### config.mk
export PLATFORM = ihp-sg13g2
export DESIGN_NAME = word_bus_writer
export DESIGN_NICKNAME = d
export VERILOG_FILES = /design/src/rtl/word_bus_pkg.sv /design/src/rtl/word_hold_slot.sv /design/src/rtl/word_bus_writer.sv
export SDC_FILE = /design/constraint.sdc
export NUM_CORES = 1
export LEC_CHECK = 0
export BUFFER_PORTS_ARGS = -buffer_cell sg13g2_buf_2
export CAP_MARGIN = 0
export CORE_AREA = 20 20 86 89
export DETAILED_ROUTE_END_ITERATION = 7
export DIE_AREA = 0 0 106 109
export GPL_TIMING_DRIVEN = 0
export PLACE_DENSITY = 0.8
export SYNTH_ARGS = -nofsm -noshare
export SYNTH_HDL_FRONTEND = slang
export SYNTH_HIERARCHICAL = 1
export SYNTH_SLANG_ARGS = --single-unit
### constraint.sdc
create_clock -name clock -period 0.9 [get_ports clock]
set_input_delay 0.045 -clock clock [delete_from_list [all_inputs] [get_ports clock]]
set_output_delay 0.045 -clock clock [all_outputs]
set_load 0.01 [all_outputs]
### src/rtl/word_bus_pkg.sv
// Shared types and widths for the split-word bus writer.
// Latency: n/a (declarations only).
// Backpressure: n/a.
package word_bus_pkg;

  localparam int BYTE_W = 8;
  localparam int WORD_W = 16;

  typedef enum logic [1:0] {
    IDLE        = 2'd0,
    SEND_FIRST  = 2'd1,
    SEND_SECOND = 2'd2
  } state_t;

endpackage

### src/rtl/word_hold_slot.sv
// One-entry holding slot that parks a word accepted while the writer is busy.
// Latency: load visible on dataOut/full the cycle after the load edge.
// Backpressure: owner must not load while full; unload simply empties it.
module word_hold_slot
  import word_bus_pkg::*;
(
  input  logic              clock,
  input  logic              reset,
  input  logic              load,
  input  logic              unload,
  input  logic [WORD_W-1:0] dataIn,
  output logic [WORD_W-1:0] dataOut,
  output logic              full
);

  // Capture on load, release on unload; reset drops any parked word.
  always_ff @(posedge clock) begin
    if (reset) begin
      full    <= 1'b0;
      dataOut <= '0;
    end else if (load) begin
      full    <= 1'b1;
      dataOut <= dataIn;
    end else if (unload) begin
      full    <= 1'b0;
    end
  end

endmodule

### src/rtl/word_bus_writer.sv
// Sends a 16-bit word as two strobed byte transfers (setHigh/setLow) on the 8-bit bus.
// Latency: first byte the cycle after accept; 3 cycles/word (2 with WORD_BUS_WRITER_SKID_EN).
// Backpressure: busReady low holds the current byte and strobe; wordReady low while busy or slot full.
module word_bus_writer
  import word_bus_pkg::*;
#(
  parameter bit HIGH_FIRST = 1'b1
) (
  input  logic              clock,
  input  logic              reset,
  input  logic [WORD_W-1:0] wordIn,
  input  logic              wordValid,
  output logic              wordReady,
  input  logic              busReady,
  output logic [BYTE_W-1:0] halfValueOut,
  output logic              setHighOut,
  output logic              setLowOut,
  output logic              busy,
  output logic              wordDone
);

  state_t            state;
  state_t            next_state;
  logic [WORD_W-1:0] word_q;
  logic              load_word;
  logic              done_d;
  logic              done_q;
  logic              live_q;   // low during and one cycle past reset, gating wordReady
  logic              accept;
  logic              first_phase;
  logic              second_phase;

`ifdef WORD_BUS_WRITER_SKID_EN
  logic              slot_full;
  logic [WORD_W-1:0] slot_dat;
  logic              slot_load;
  logic              unload_slot;

  assign wordReady = live_q && !slot_full;
  // A word that cannot go straight into word_q is parked in the slot.
  assign slot_load = accept && !load_word;

  word_hold_slot u_slot (
    .clock   (clock),
    .reset   (reset),
    .load    (slot_load),
    .unload  (unload_slot),
    .dataIn  (wordIn),
    .dataOut (slot_dat),
    .full    (slot_full)
  );
`else
  assign wordReady = live_q && (state == IDLE);
`endif

  assign accept = wordValid && wordReady;

  // Next-state: walk the two halves, stalling on busReady.
  always_comb begin
    next_state = state;
    load_word  = 1'b0;
    done_d     = 1'b0;
`ifdef WORD_BUS_WRITER_SKID_EN
    unload_slot = 1'b0;
`endif
    case (state)
      IDLE: begin
        if (accept) begin
          next_state = SEND_FIRST;
          load_word  = 1'b1;
        end
      end
      SEND_FIRST: begin
        if (busReady) next_state = SEND_SECOND;
      end
      SEND_SECOND: begin
        if (busReady) begin
          done_d     = 1'b1;
          next_state = IDLE;
`ifdef WORD_BUS_WRITER_SKID_EN
          // Chain straight into the next word with no IDLE bubble.
          if (slot_full) begin
            next_state  = SEND_FIRST;
            unload_slot = 1'b1;
          end else if (accept) begin
            next_state = SEND_FIRST;
            load_word  = 1'b1;
          end
`endif
        end
      end
      default: next_state = IDLE;
    endcase
  end

  // State, done pulse and ready gate registers.
  always_ff @(posedge clock) begin
    if (reset) begin
      state  <= IDLE;
      done_q <= 1'b0;
      live_q <= 1'b0;
    end else begin
      state  <= next_state;
      done_q <= done_d;
      live_q <= 1'b1;
    end
  end

  // Word register: only written at an accept (or slot hand-off), so later wordIn changes are ignored.
  always_ff @(posedge clock) begin
    if (reset) begin
      word_q <= '0;
    end else if (load_word) begin
      word_q <= wordIn;
`ifdef WORD_BUS_WRITER_SKID_EN
    end else if (unload_slot) begin
      word_q <= slot_dat;
`endif
    end
  end

  // Outputs decode registered state and word only; strobes are mutually exclusive by state.
  assign first_phase  = (state == SEND_FIRST);
  assign second_phase = (state == SEND_SECOND);
  assign setHighOut   = HIGH_FIRST ? first_phase : second_phase;
  assign setLowOut    = HIGH_FIRST ? second_phase : first_phase;
  assign halfValueOut = setHighOut ? word_q[WORD_W-1:BYTE_W] :
                        setLowOut  ? word_q[BYTE_W-1:0]      : '0;
  assign busy         = (state != IDLE);
  assign wordDone     = done_q;

endmodule

==> metrics.txt, run 1 <==
status=complete, but fails checks; failing checks=setup timing; Die X=106 microns; Routed Antenna Nets=0; synthesized area=0.001952 sq mm; Detailed Routing Iterations Pass 1=3; Required @ worst endpoint=~0.99 ns; Metal3 WL=1767 microns; Overflow after GRT=0; register bit count reported by yosys=20; Initial Util=46.20%; first-pass GRT wire length=about 6300 microns; CTS Root Cell=buf_2; number of global-route vias before repair=943; Fill cells=between 200 and 250; hold crit path type=in2reg; final period utilization=107.9%; most frequent cells in the layout=buf_2, nor2b_1, tiehi; VDD IR max=4.271 mV; CTS clk-pin slew, worst paths=0.06 ns; Power Density=681.7 mW/mm^2; proportion of layout cells with a drive suffix above 1=32.96%; num tapcells=0; critical path, cell by cell=buf_2 > nor2_2 > and3_1 > buf_8 > buf_16 > buf_16 > mux2_1; worst-margin pin slew=roughly 0.18 ns; wire per inst=22.88 microns; Ports=33; area delta synth->final=35.97%; Final Worst Setup Slack=-0.07111 ns; CP max stage delay=0.20 ns; Via Count=886; fmax=approximately 1000 MHz; endpoint type of the worst setup path=flip-flop; dpl hpwl=3099 microns; Synth top area share=50.19%; RSZ-0062 raised after global routing=yes; Syn Inst Count=107; Die Ht=109 microns; Util after Layout=between 60% and 70%; # rows=17; GPL Wtd Cong=0.4921; detailed-route DRC error count=0; Critical Path Source Type=flip-flop; min cycle time layout=0.9711 ns; crit-path max FO=8; largest net degree at the start of global routing=9; Inserted Diodes=0; CTS Buf Count=5; initial antenna violation count=0; Vias per Instance=4.950; post-synthesis sequential area ratio=50.19%; # clock sinks=20; Final Setup Violations=24; largest cells by area after synthesis=dfrbpq_1, nor2b_1, mux2_1, mux2_2, a22oi_1; most common cell after layout, fill and taps aside=buf_2; final hold viol count=0; drt total wl=4095 microns; PortBufs=31; syn avg cell area=18.25 sq um; Ys Warns=3; max-fanout violation count=0; Starting DRT DRC Count=49; Distinct cells, synth=18; Synth area leader=dfrbpq_1; Leak=0.1124 uW; Routed Metal4 length=35 microns; Hold Slack=about 0.04 ns; Slew HR=between 90% and 100%; cell with the most instances on the worst path=buf_16; Slew Viols, Final=0; Crit path arrival time=~1.1 ns; H-tree Lvls=2; core box area=roughly 0.0042 sq mm; GRT Resource Usage Total=5.171%; Slowest-stage cell, CP=dfrbpq_2; Clock Skew=0.001672 ns; CTS tree=built; die area=0.01155 sq mm; Max Cap Viol=0; clk buf depth=2; DRT Metal2 WL=2292 microns; kind of critical path=reg2reg; Final Net Count=201; Skew-Pair Late Insertion Delay=0.20 ns
[metrics by stage]
step	cells	setup slack (ns)	area (sq um)	total power, uW	setup TNS [ns]
2_1_floorplan	126	0.06209	2090	1414	0
3_3_place_gp	157	0.01762	2371	1470	0
3_5_place_dp	163	-0.2760	2415	1483	-2.384
4_1_cts	176	-0.02850	2616	1808	-0.1447
5_1_grt	179	-0.1247	2654	1872	-2.218
6_report	179	-0.07111	2654	1810	-0.9250
[kinds of logic (layout without fill, tap and decap cells)]
kind of cell,Yosys count,in the layout,synth area share (%)
simple gates,42,42,19.80
compound gates,10,10,5.467
other cells,1,20,0.3718
buf+inv,18,71,8.738
flops,20,20,50.19
mux,16,16,15.43
[cell usage after synthesis, drive strengths merged]
library cell and count:
nor2b 34, dfrbpq 20, mux2 16, inv 10, a22oi 9, buf 8
nor2 3, and3 2, a21oi 1, and2 1, nand2b 1, nand3 1
tiehi 1
[what timing repair did]
item | in CTS | in global routing
hold buffers | 0 | 1
endpoints found under the setup margin | 20 | 20
pin swaps | 8 | 9
resized for setup | 15 | 4
hold endpoints to repair | 0 | 1
setup buffers | 9 | 3
[state kept, by name, indices dropped and copies added (netlist names)]
name and flops:
word_q 16, wordDone 1, state 2, live_q 1
[where the power goes]
| group | switching [uW] | internal (uW) |
|---|---|---|
| clock | 196 | 111 |
| sequential | 15.5 | 1250 |
| combinational | 89.9 | 152 |
[critical path: cells and delay by family (launching register included)]
family | cells | cell delay (ns)
AND/OR/NAND/NOR | 2 | 0.20
buffers and inverters | 4 | 0.31
multiplexers | 1 | 0.15
flip-flops | 1 | 0.20
[area by class of cell]
cell class | count | area, sq um | area share [%]
Tie cell | 20 | 145.2 | 5.468
Inverter | 10 | 54.43 | 2.051
Timing Repair Buffer | 50 | 524.4 | 19.75
Sequential cell | 20 | 983.4 | 37.05
Clock buffer | 5 | 45.36 | 1.709
Buffer | 6 | 99.79 | 3.759
Multi-Input combinational cell | 68 | 802.0 | 30.21
[worst paths after layout]
| kind | cells past startpoint | end | startpoint | slack, ns |
|---|---|---|---|---|
| max | 7 | word_q[14]$_SDFFE_PP0P_ | state[1]$_SDFFE_PP0P_ | -0.07 |
| min | 3 | state[0]$_SDFFE_PP0P_ | wordValid | 0.04 |
| max reg2reg | 7 | word_q[14]$_SDFFE_PP0P_ | state[1]$_SDFFE_PP0P_ | -0.07 |
| min reg2reg | 2 | state[0]$_SDFFE_PP0P_ | live_q$_DFF_P_ | 0.33 |
[layer usage]
metal / global-route usage [%] / vias to the layer above / part of all wire [%]
Metal5: 0 / - / 0
Metal4: 0 / 0 / 0.85
Metal3: 7.707 / 11 / 43
Metal2: 13.61 / 388 / 56
Metal1: - / 487 / -
Note: power is estimated with default switching activity, not from simulation.
==> run 2, diff against run 1 <==
CTS_BUF_LIST = sg13g2_buf_16   (was not set)
SKIP_LAST_GASP = 1   (was not set)
==> metrics.txt, run 2 (synthesis gave the netlist of run 1 again) <==
Skew-Pair Late Insertion Delay=0.13 ns (-0.07 ns); PortBufs=31 (unchanged); kind of cell adding the most delay to the critical path=simple AND/OR/NAND/NOR gates; area delta synth->final=43.49%; CTS Buf Count=5 (unchanged); Detailed Routing Iterations Pass 1=4 (+1); Final Net Count=199 (-1.0%); Vias per Instance=4.994 (+0.90%); Power Density=931.3 mW/mm^2 (+37%); Slowest-stage cell, CP=dfrbpq_2; # rows=17 (unchanged); CTS tree=built; Max Cap Viol=0 (unchanged); Setup Total Neg Slack=-0.1837 ns (+0.7413 ns); fmax=1079 MHz (+4.8%); worst-margin pin slew=0.1718 ns (-0.007774 ns); Slew Viols, Final=0 (unchanged); CTS clk-pin slew, worst paths=0.02 ns (-0.04 ns); initial antenna violation count=0 (unchanged); Initial Util=46.20% (unchanged); Overflow after GRT=0 (unchanged); Routed Antenna Nets=0 (unchanged); VDD IR max=3.961 mV (-7.3%); top flop regs=word_q x16, state x2; Clock Skew=0.001754 ns (+0.00008170 ns); RSZ-0062 raised after global routing=yes; Final Setup Violations=9 (-63%); CTS Root Cell=buf_16; num tapcells=0 (unchanged); status=complete, but fails checks; critical path, cell by cell=nor2_2 > and3_1 > buf_8 > buf_16 > buf_16 > mux2_1; cell with the most instances on the worst path=buf_16; Inserted Diodes=0 (unchanged); drt total wl=4128 microns (+0.81%); kind of critical path=reg2reg; Starting DRT DRC Count=54 (+10%); Leak=0.1084 uW (-3.5%); Largest Register=word_q; dpl hpwl=3099 microns (unchanged); Util after Layout=66.29% (+3.5 points); Ports=33 (unchanged); max-fanout violation count=0 (unchanged); Die Ht=109 microns (unchanged); Layout Cells excl Fill=177 (-1.1%); first-pass GRT wire length=6206 microns (-1.4%); GPL Wtd Cong=0.4921 (unchanged); Required @ worst endpoint=0.91 ns (-0.08 ns); CP Buf/Inv Count=3 (-1); GRT Resource Usage Total=5.207% (+0.036 points); final hold viol count=0 (unchanged); wire per inst=23.32 microns (+1.9%); max reg flops=16 (unchanged); min cycle time layout=0.9269 ns (-0.04423 ns); pre-CTS WS=-0.2760 ns (unchanged); Final Worst Setup Slack=-0.02687 ns (+0.04423 ns); final period utilization=103.0% (-4.9 points); number of global-route vias before repair=929 (-1.5%); H-tree Lvls=2 (unchanged); die area=0.01155 sq mm (unchanged); crit-path max FO=8 (unchanged); Critical Path Source Type=flip-flop; proportion of layout cells with a drive suffix above 1=30.51% (-2.5 points); largest net degree at the start of global routing=9 (unchanged); detailed-route DRC error count=0 (unchanged); Fill cells=233 (-3.7%); CP max stage delay=0.19 ns (about the same); core box area=0.004226 sq mm (unchanged); Hold Slack=0.08792 ns (+0.04897 ns); Die X=106 microns (unchanged); # clock sinks=20 (unchanged); most frequent cells in the layout=nor2b_1, buf_2, tiehi; endpoint type of the worst setup path=flip-flop; Crit path arrival time=0.94 ns (-0.12 ns); placed cell count=163 (unchanged); clk buf depth=2 (unchanged); failing checks=setup timing; hold crit path type=in2reg; Slew HR=93.15% (+0.31 points); Via Count=884 (-0.23%)
==> run 2: what timing repair did <==
item,in CTS,in global routing
setup buffers,7,4
resized for setup,14,1
gates cloned,0,0
pin swaps,2,8
hold buffers,0,0
setup endpoints to repair,20,22
==> run 2: worst paths after layout <==
kind                                       startpoint                       to  slack (ns)  depth (start not counted)
worst max-delay path            state[1]$_SDFFE_PP0P_  word_q[14]$_SDFFE_PP0P_       -0.03                          6
worst min-delay path                         busReady      wordDone$_SDFF_PP0_        0.09                          2
worst max register to register  state[1]$_SDFFE_PP0P_  word_q[14]$_SDFFE_PP0P_       -0.03                          6
worst min register to register         live_q$_DFF_P_    state[0]$_SDFFE_PP0P_        0.32                          2
==> run 2: cell type report <==
cell class | instances | area [sq um] | area share, %
sequential | 20 | 983.4 | 35.10
inverter | 10 | 54.43 | 1.943
multi-input combinational | 68 | 798.3 | 28.50
buffer | 7 | 108.9 | 3.886
timing repair buffer | 47 | 484.4 | 17.29
tie | 20 | 145.2 | 5.181
clock buffer | 5 | 226.8 | 8.096
==> run 2: worst reg2reg max path, stage delays in order, from the launching register on <==
cell and delay [ns]:
dfrbpq_2 0.19, nor2_2 0.07, and3_1 0.16, buf_8 0.09, buf_16 0.07, buf_16 0.07
mux2_1 0.15
==> run 2: per-layer routing <==
layer	vias to the layer above	GRT usage, %	wire, microns
Metal2	377	13.77	2262
Metal3	17	7.707	1775
Metal1	488	-	-
Metal4	2	0	73
Metal5	-	0	17
==> run 2: power by group <==
part | internal, uW | switching, uW
combinational | 147 | 89.7
clock | 807 | 291
sequential | 1260 | 14.9
==> run 2: per-stage QoR <==
step / total power [uW] / area [sq um]
floorplan: 1414 / 2090
global placement: 1470 / 2371
detailed placement: 1483 / 2415
CTS: 2616 / 2780
global route: 2672 / 2801
finish: 2609 / 2801
==> run 3, diff against run 2 <==
REMOVE_ABC_BUFFERS = 1   (was not set)
==> metrics.txt, run 3 (synthesis gave the netlist of run 1 again) <==
status=finished clean; final hold viol count=0 (unchanged); GPL Wtd Cong=0.5162 (+4.9%); hold crit path type=in2reg; fmax=1146 MHz (+6.2%); Vias per Instance=4.885 (-2.2%); CTS Buf Count=5 (unchanged); die area=0.01155 sq mm (unchanged); CTS clk-pin slew, worst paths=0.02 ns (about the same); CTS Root Cell=buf_16; num tapcells=0 (unchanged); placed cell count=160 (-1.8%); clk buf depth=2 (unchanged); crit-path max FO=5 (-3); Leak=0.1115 uW (+2.8%); Slew Viols, Final=0 (unchanged); Skew-Pair Late Insertion Delay=0.13 ns (about the same); Critical Path Source Type=flip-flop; Routed Antenna Nets=0 (unchanged); Die X=106 microns (unchanged); GRT Resource Usage Total=4.909% (-0.30 points); RSZ-0062 raised after global routing=yes; number of global-route vias before repair=884 (-4.8%); Largest Register=word_q; max reg flops=16 (unchanged); Detailed Routing Iterations Pass 1=3 (-1); core box area=0.004226 sq mm (unchanged); initial antenna violation count=0 (unchanged); Starting DRT DRC Count=51 (-5.6%); # hold bufs at CTS=0 (unchanged); largest net degree at the start of global routing=9 (unchanged); Layout Cells excl Fill=174 (-1.7%); VDD IR max=3.020 mV (-24%); max-fanout violation count=0 (unchanged); Ports=33 (unchanged); # rows=17 (unchanged); Final Net Count=196 (-1.5%); CTS tree=built; Setup Total Neg Slack=0 ns (+0.1837 ns); most frequent cells in the layout=nor2b_1, buf_2, tiehi; PortBufs=32 (+3.2%); Power Density=945.2 mW/mm^2 (+1.5%); Hold Slack=0.1004 ns (+0.01248 ns); min cycle time layout=0.8726 ns (-0.05432 ns); H-tree Lvls=2 (unchanged); Inserted Diodes=0 (unchanged); worst r2r src=state[1]$_SDFFE_PP0P_; wire per inst=22.04 microns (-5.5%); Slew HR=94.10% (+0.96 points); detailed-route DRC error count=0 (unchanged); FF-to-FF End=word_q[3]$_SDFFE_PP0P_; Worst R2R Setup Slack=0.03 ns (+0.05 ns); drt total wl=3835 microns (-7.1%); Min-Delay Endpoint=wordDone$_SDFF_PP0_; endpoint type of the worst setup path=flip-flop; proportion of layout cells with a drive suffix above 1=31.03% (+0.53 points); # clock sinks=20 (unchanged); HP Start=busReady; dpl hpwl=2944 microns (-5.0%); Clock Skew=0.001078 ns (-0.0006752 ns); Final Setup Violations=0 (-9); Max Cap Viol=0 (unchanged); top flop regs=word_q x16, state x2; Overflow after GRT=0 (unchanged); Initial Util=46.20% (unchanged); hold depth=2 (unchanged); Reg2Reg Depth=5 (-1); Crit path arrival time=0.89 ns (-0.05 ns); Die Ht=109 microns (unchanged); Required @ worst endpoint=0.91 ns (about the same); Via Count=850 (-3.8%); kind of critical path=reg2reg; area delta synth->final=40.06%; final period utilization=96.95% (-6.0 points); first-pass GRT wire length=5932 microns (-4.4%); worst-margin pin slew=0.1479 ns (-0.02397 ns); Fill cells=229 (-1.7%)
run 3: critical path: stages, from the launching register on:
cell,delay [ns]
dfrbpq_2,0.19
nor2_2,0.06
and3_2,0.16
buf_8,0.09
buf_8,0.08
mux2_2,0.17
run 3: worst max-delay path by stage:
| stage | from | to | depth (start not counted) | slack [ns] |
|---|---|---|---|---|
| 3_5_place_dp | state[1]$_SDFFE_PP0P_ | word_q[5]$_SDFFE_PP0P_ | 5 | -0.41 |
| 3_3_place_gp | state[1]$_SDFFE_PP0P_ | word_q[1]$_SDFFE_PP0P_ | 3 | -0.22 |
| 5_1_grt | state[0]$_SDFFE_PP0P_ | word_q[5]$_SDFFE_PP0P_ | 5 | -0.02 |
| 2_1_floorplan | state[1]$_SDFFE_PP0P_ | word_q[0]$_SDFFE_PP0P_ | 3 | -0.09 |
| 4_1_cts | state[0]$_SDFFE_PP0P_ | halfValueOut[4] | 5 | 0.009 |
| 6_report | state[1]$_SDFFE_PP0P_ | word_q[3]$_SDFFE_PP0P_ | 5 | 0.03 |
run 3: metal layers:
layer,part of all wire (%),wire length (microns),vias to the layer above,global-route usage (%)
Metal1,-,-,479,-
Metal2,55,2110,363,12.42
Metal3,44,1700,8,7.707
Metal5,0,0,-,0
Metal4,0.63,24,0,0
run 3: layout make-up:
class / count / area, sq um / share of cell area, %
Clock buffer: 5 / 226.8 / 8.295
Inverter: 10 / 54.43 / 1.991
Multi-Input combinational cell: 68 / 802.0 / 29.33
Sequential cell: 20 / 983.4 / 35.97
Tie cell: 20 / 145.2 / 5.309
Timing Repair Buffer: 51 / 522.5 / 19.11
run 3: what timing repair did:
item	CTS	global route
setup endpoints to repair	23	21
setup buffers	5	4
resized for setup	15	2
cloned	0	0
pin swaps	2	2
run 3: power breakdown:
group / switching [uW] / total (uW) / internal, uW
sequential: 15.1 / 1270 / 1260
combinational: 85.3 / 222 / 136
clock: 281 / 1090 / 807
total: 382 / 2580 / 2200
run 3: metrics by stage:
| stage | area (sq um) | power [uW] | setup slack (ns) | util [%] |
|---|---|---|---|---|
| global placement | 2264 | 1447 | -0.2218 | 53.59 |
| floorplan | 1974 | 1384 | -0.08801 | - |
| CTS | 2674 | 2586 | 0.008861 | 63.29 |
| global route | 2734 | 2656 | -0.01657 | 64.71 |
| finish | 2734 | 2584 | 0.02745 | 64.71 |
| detailed placement | 2337 | 1462 | -0.4118 | 55.30 |
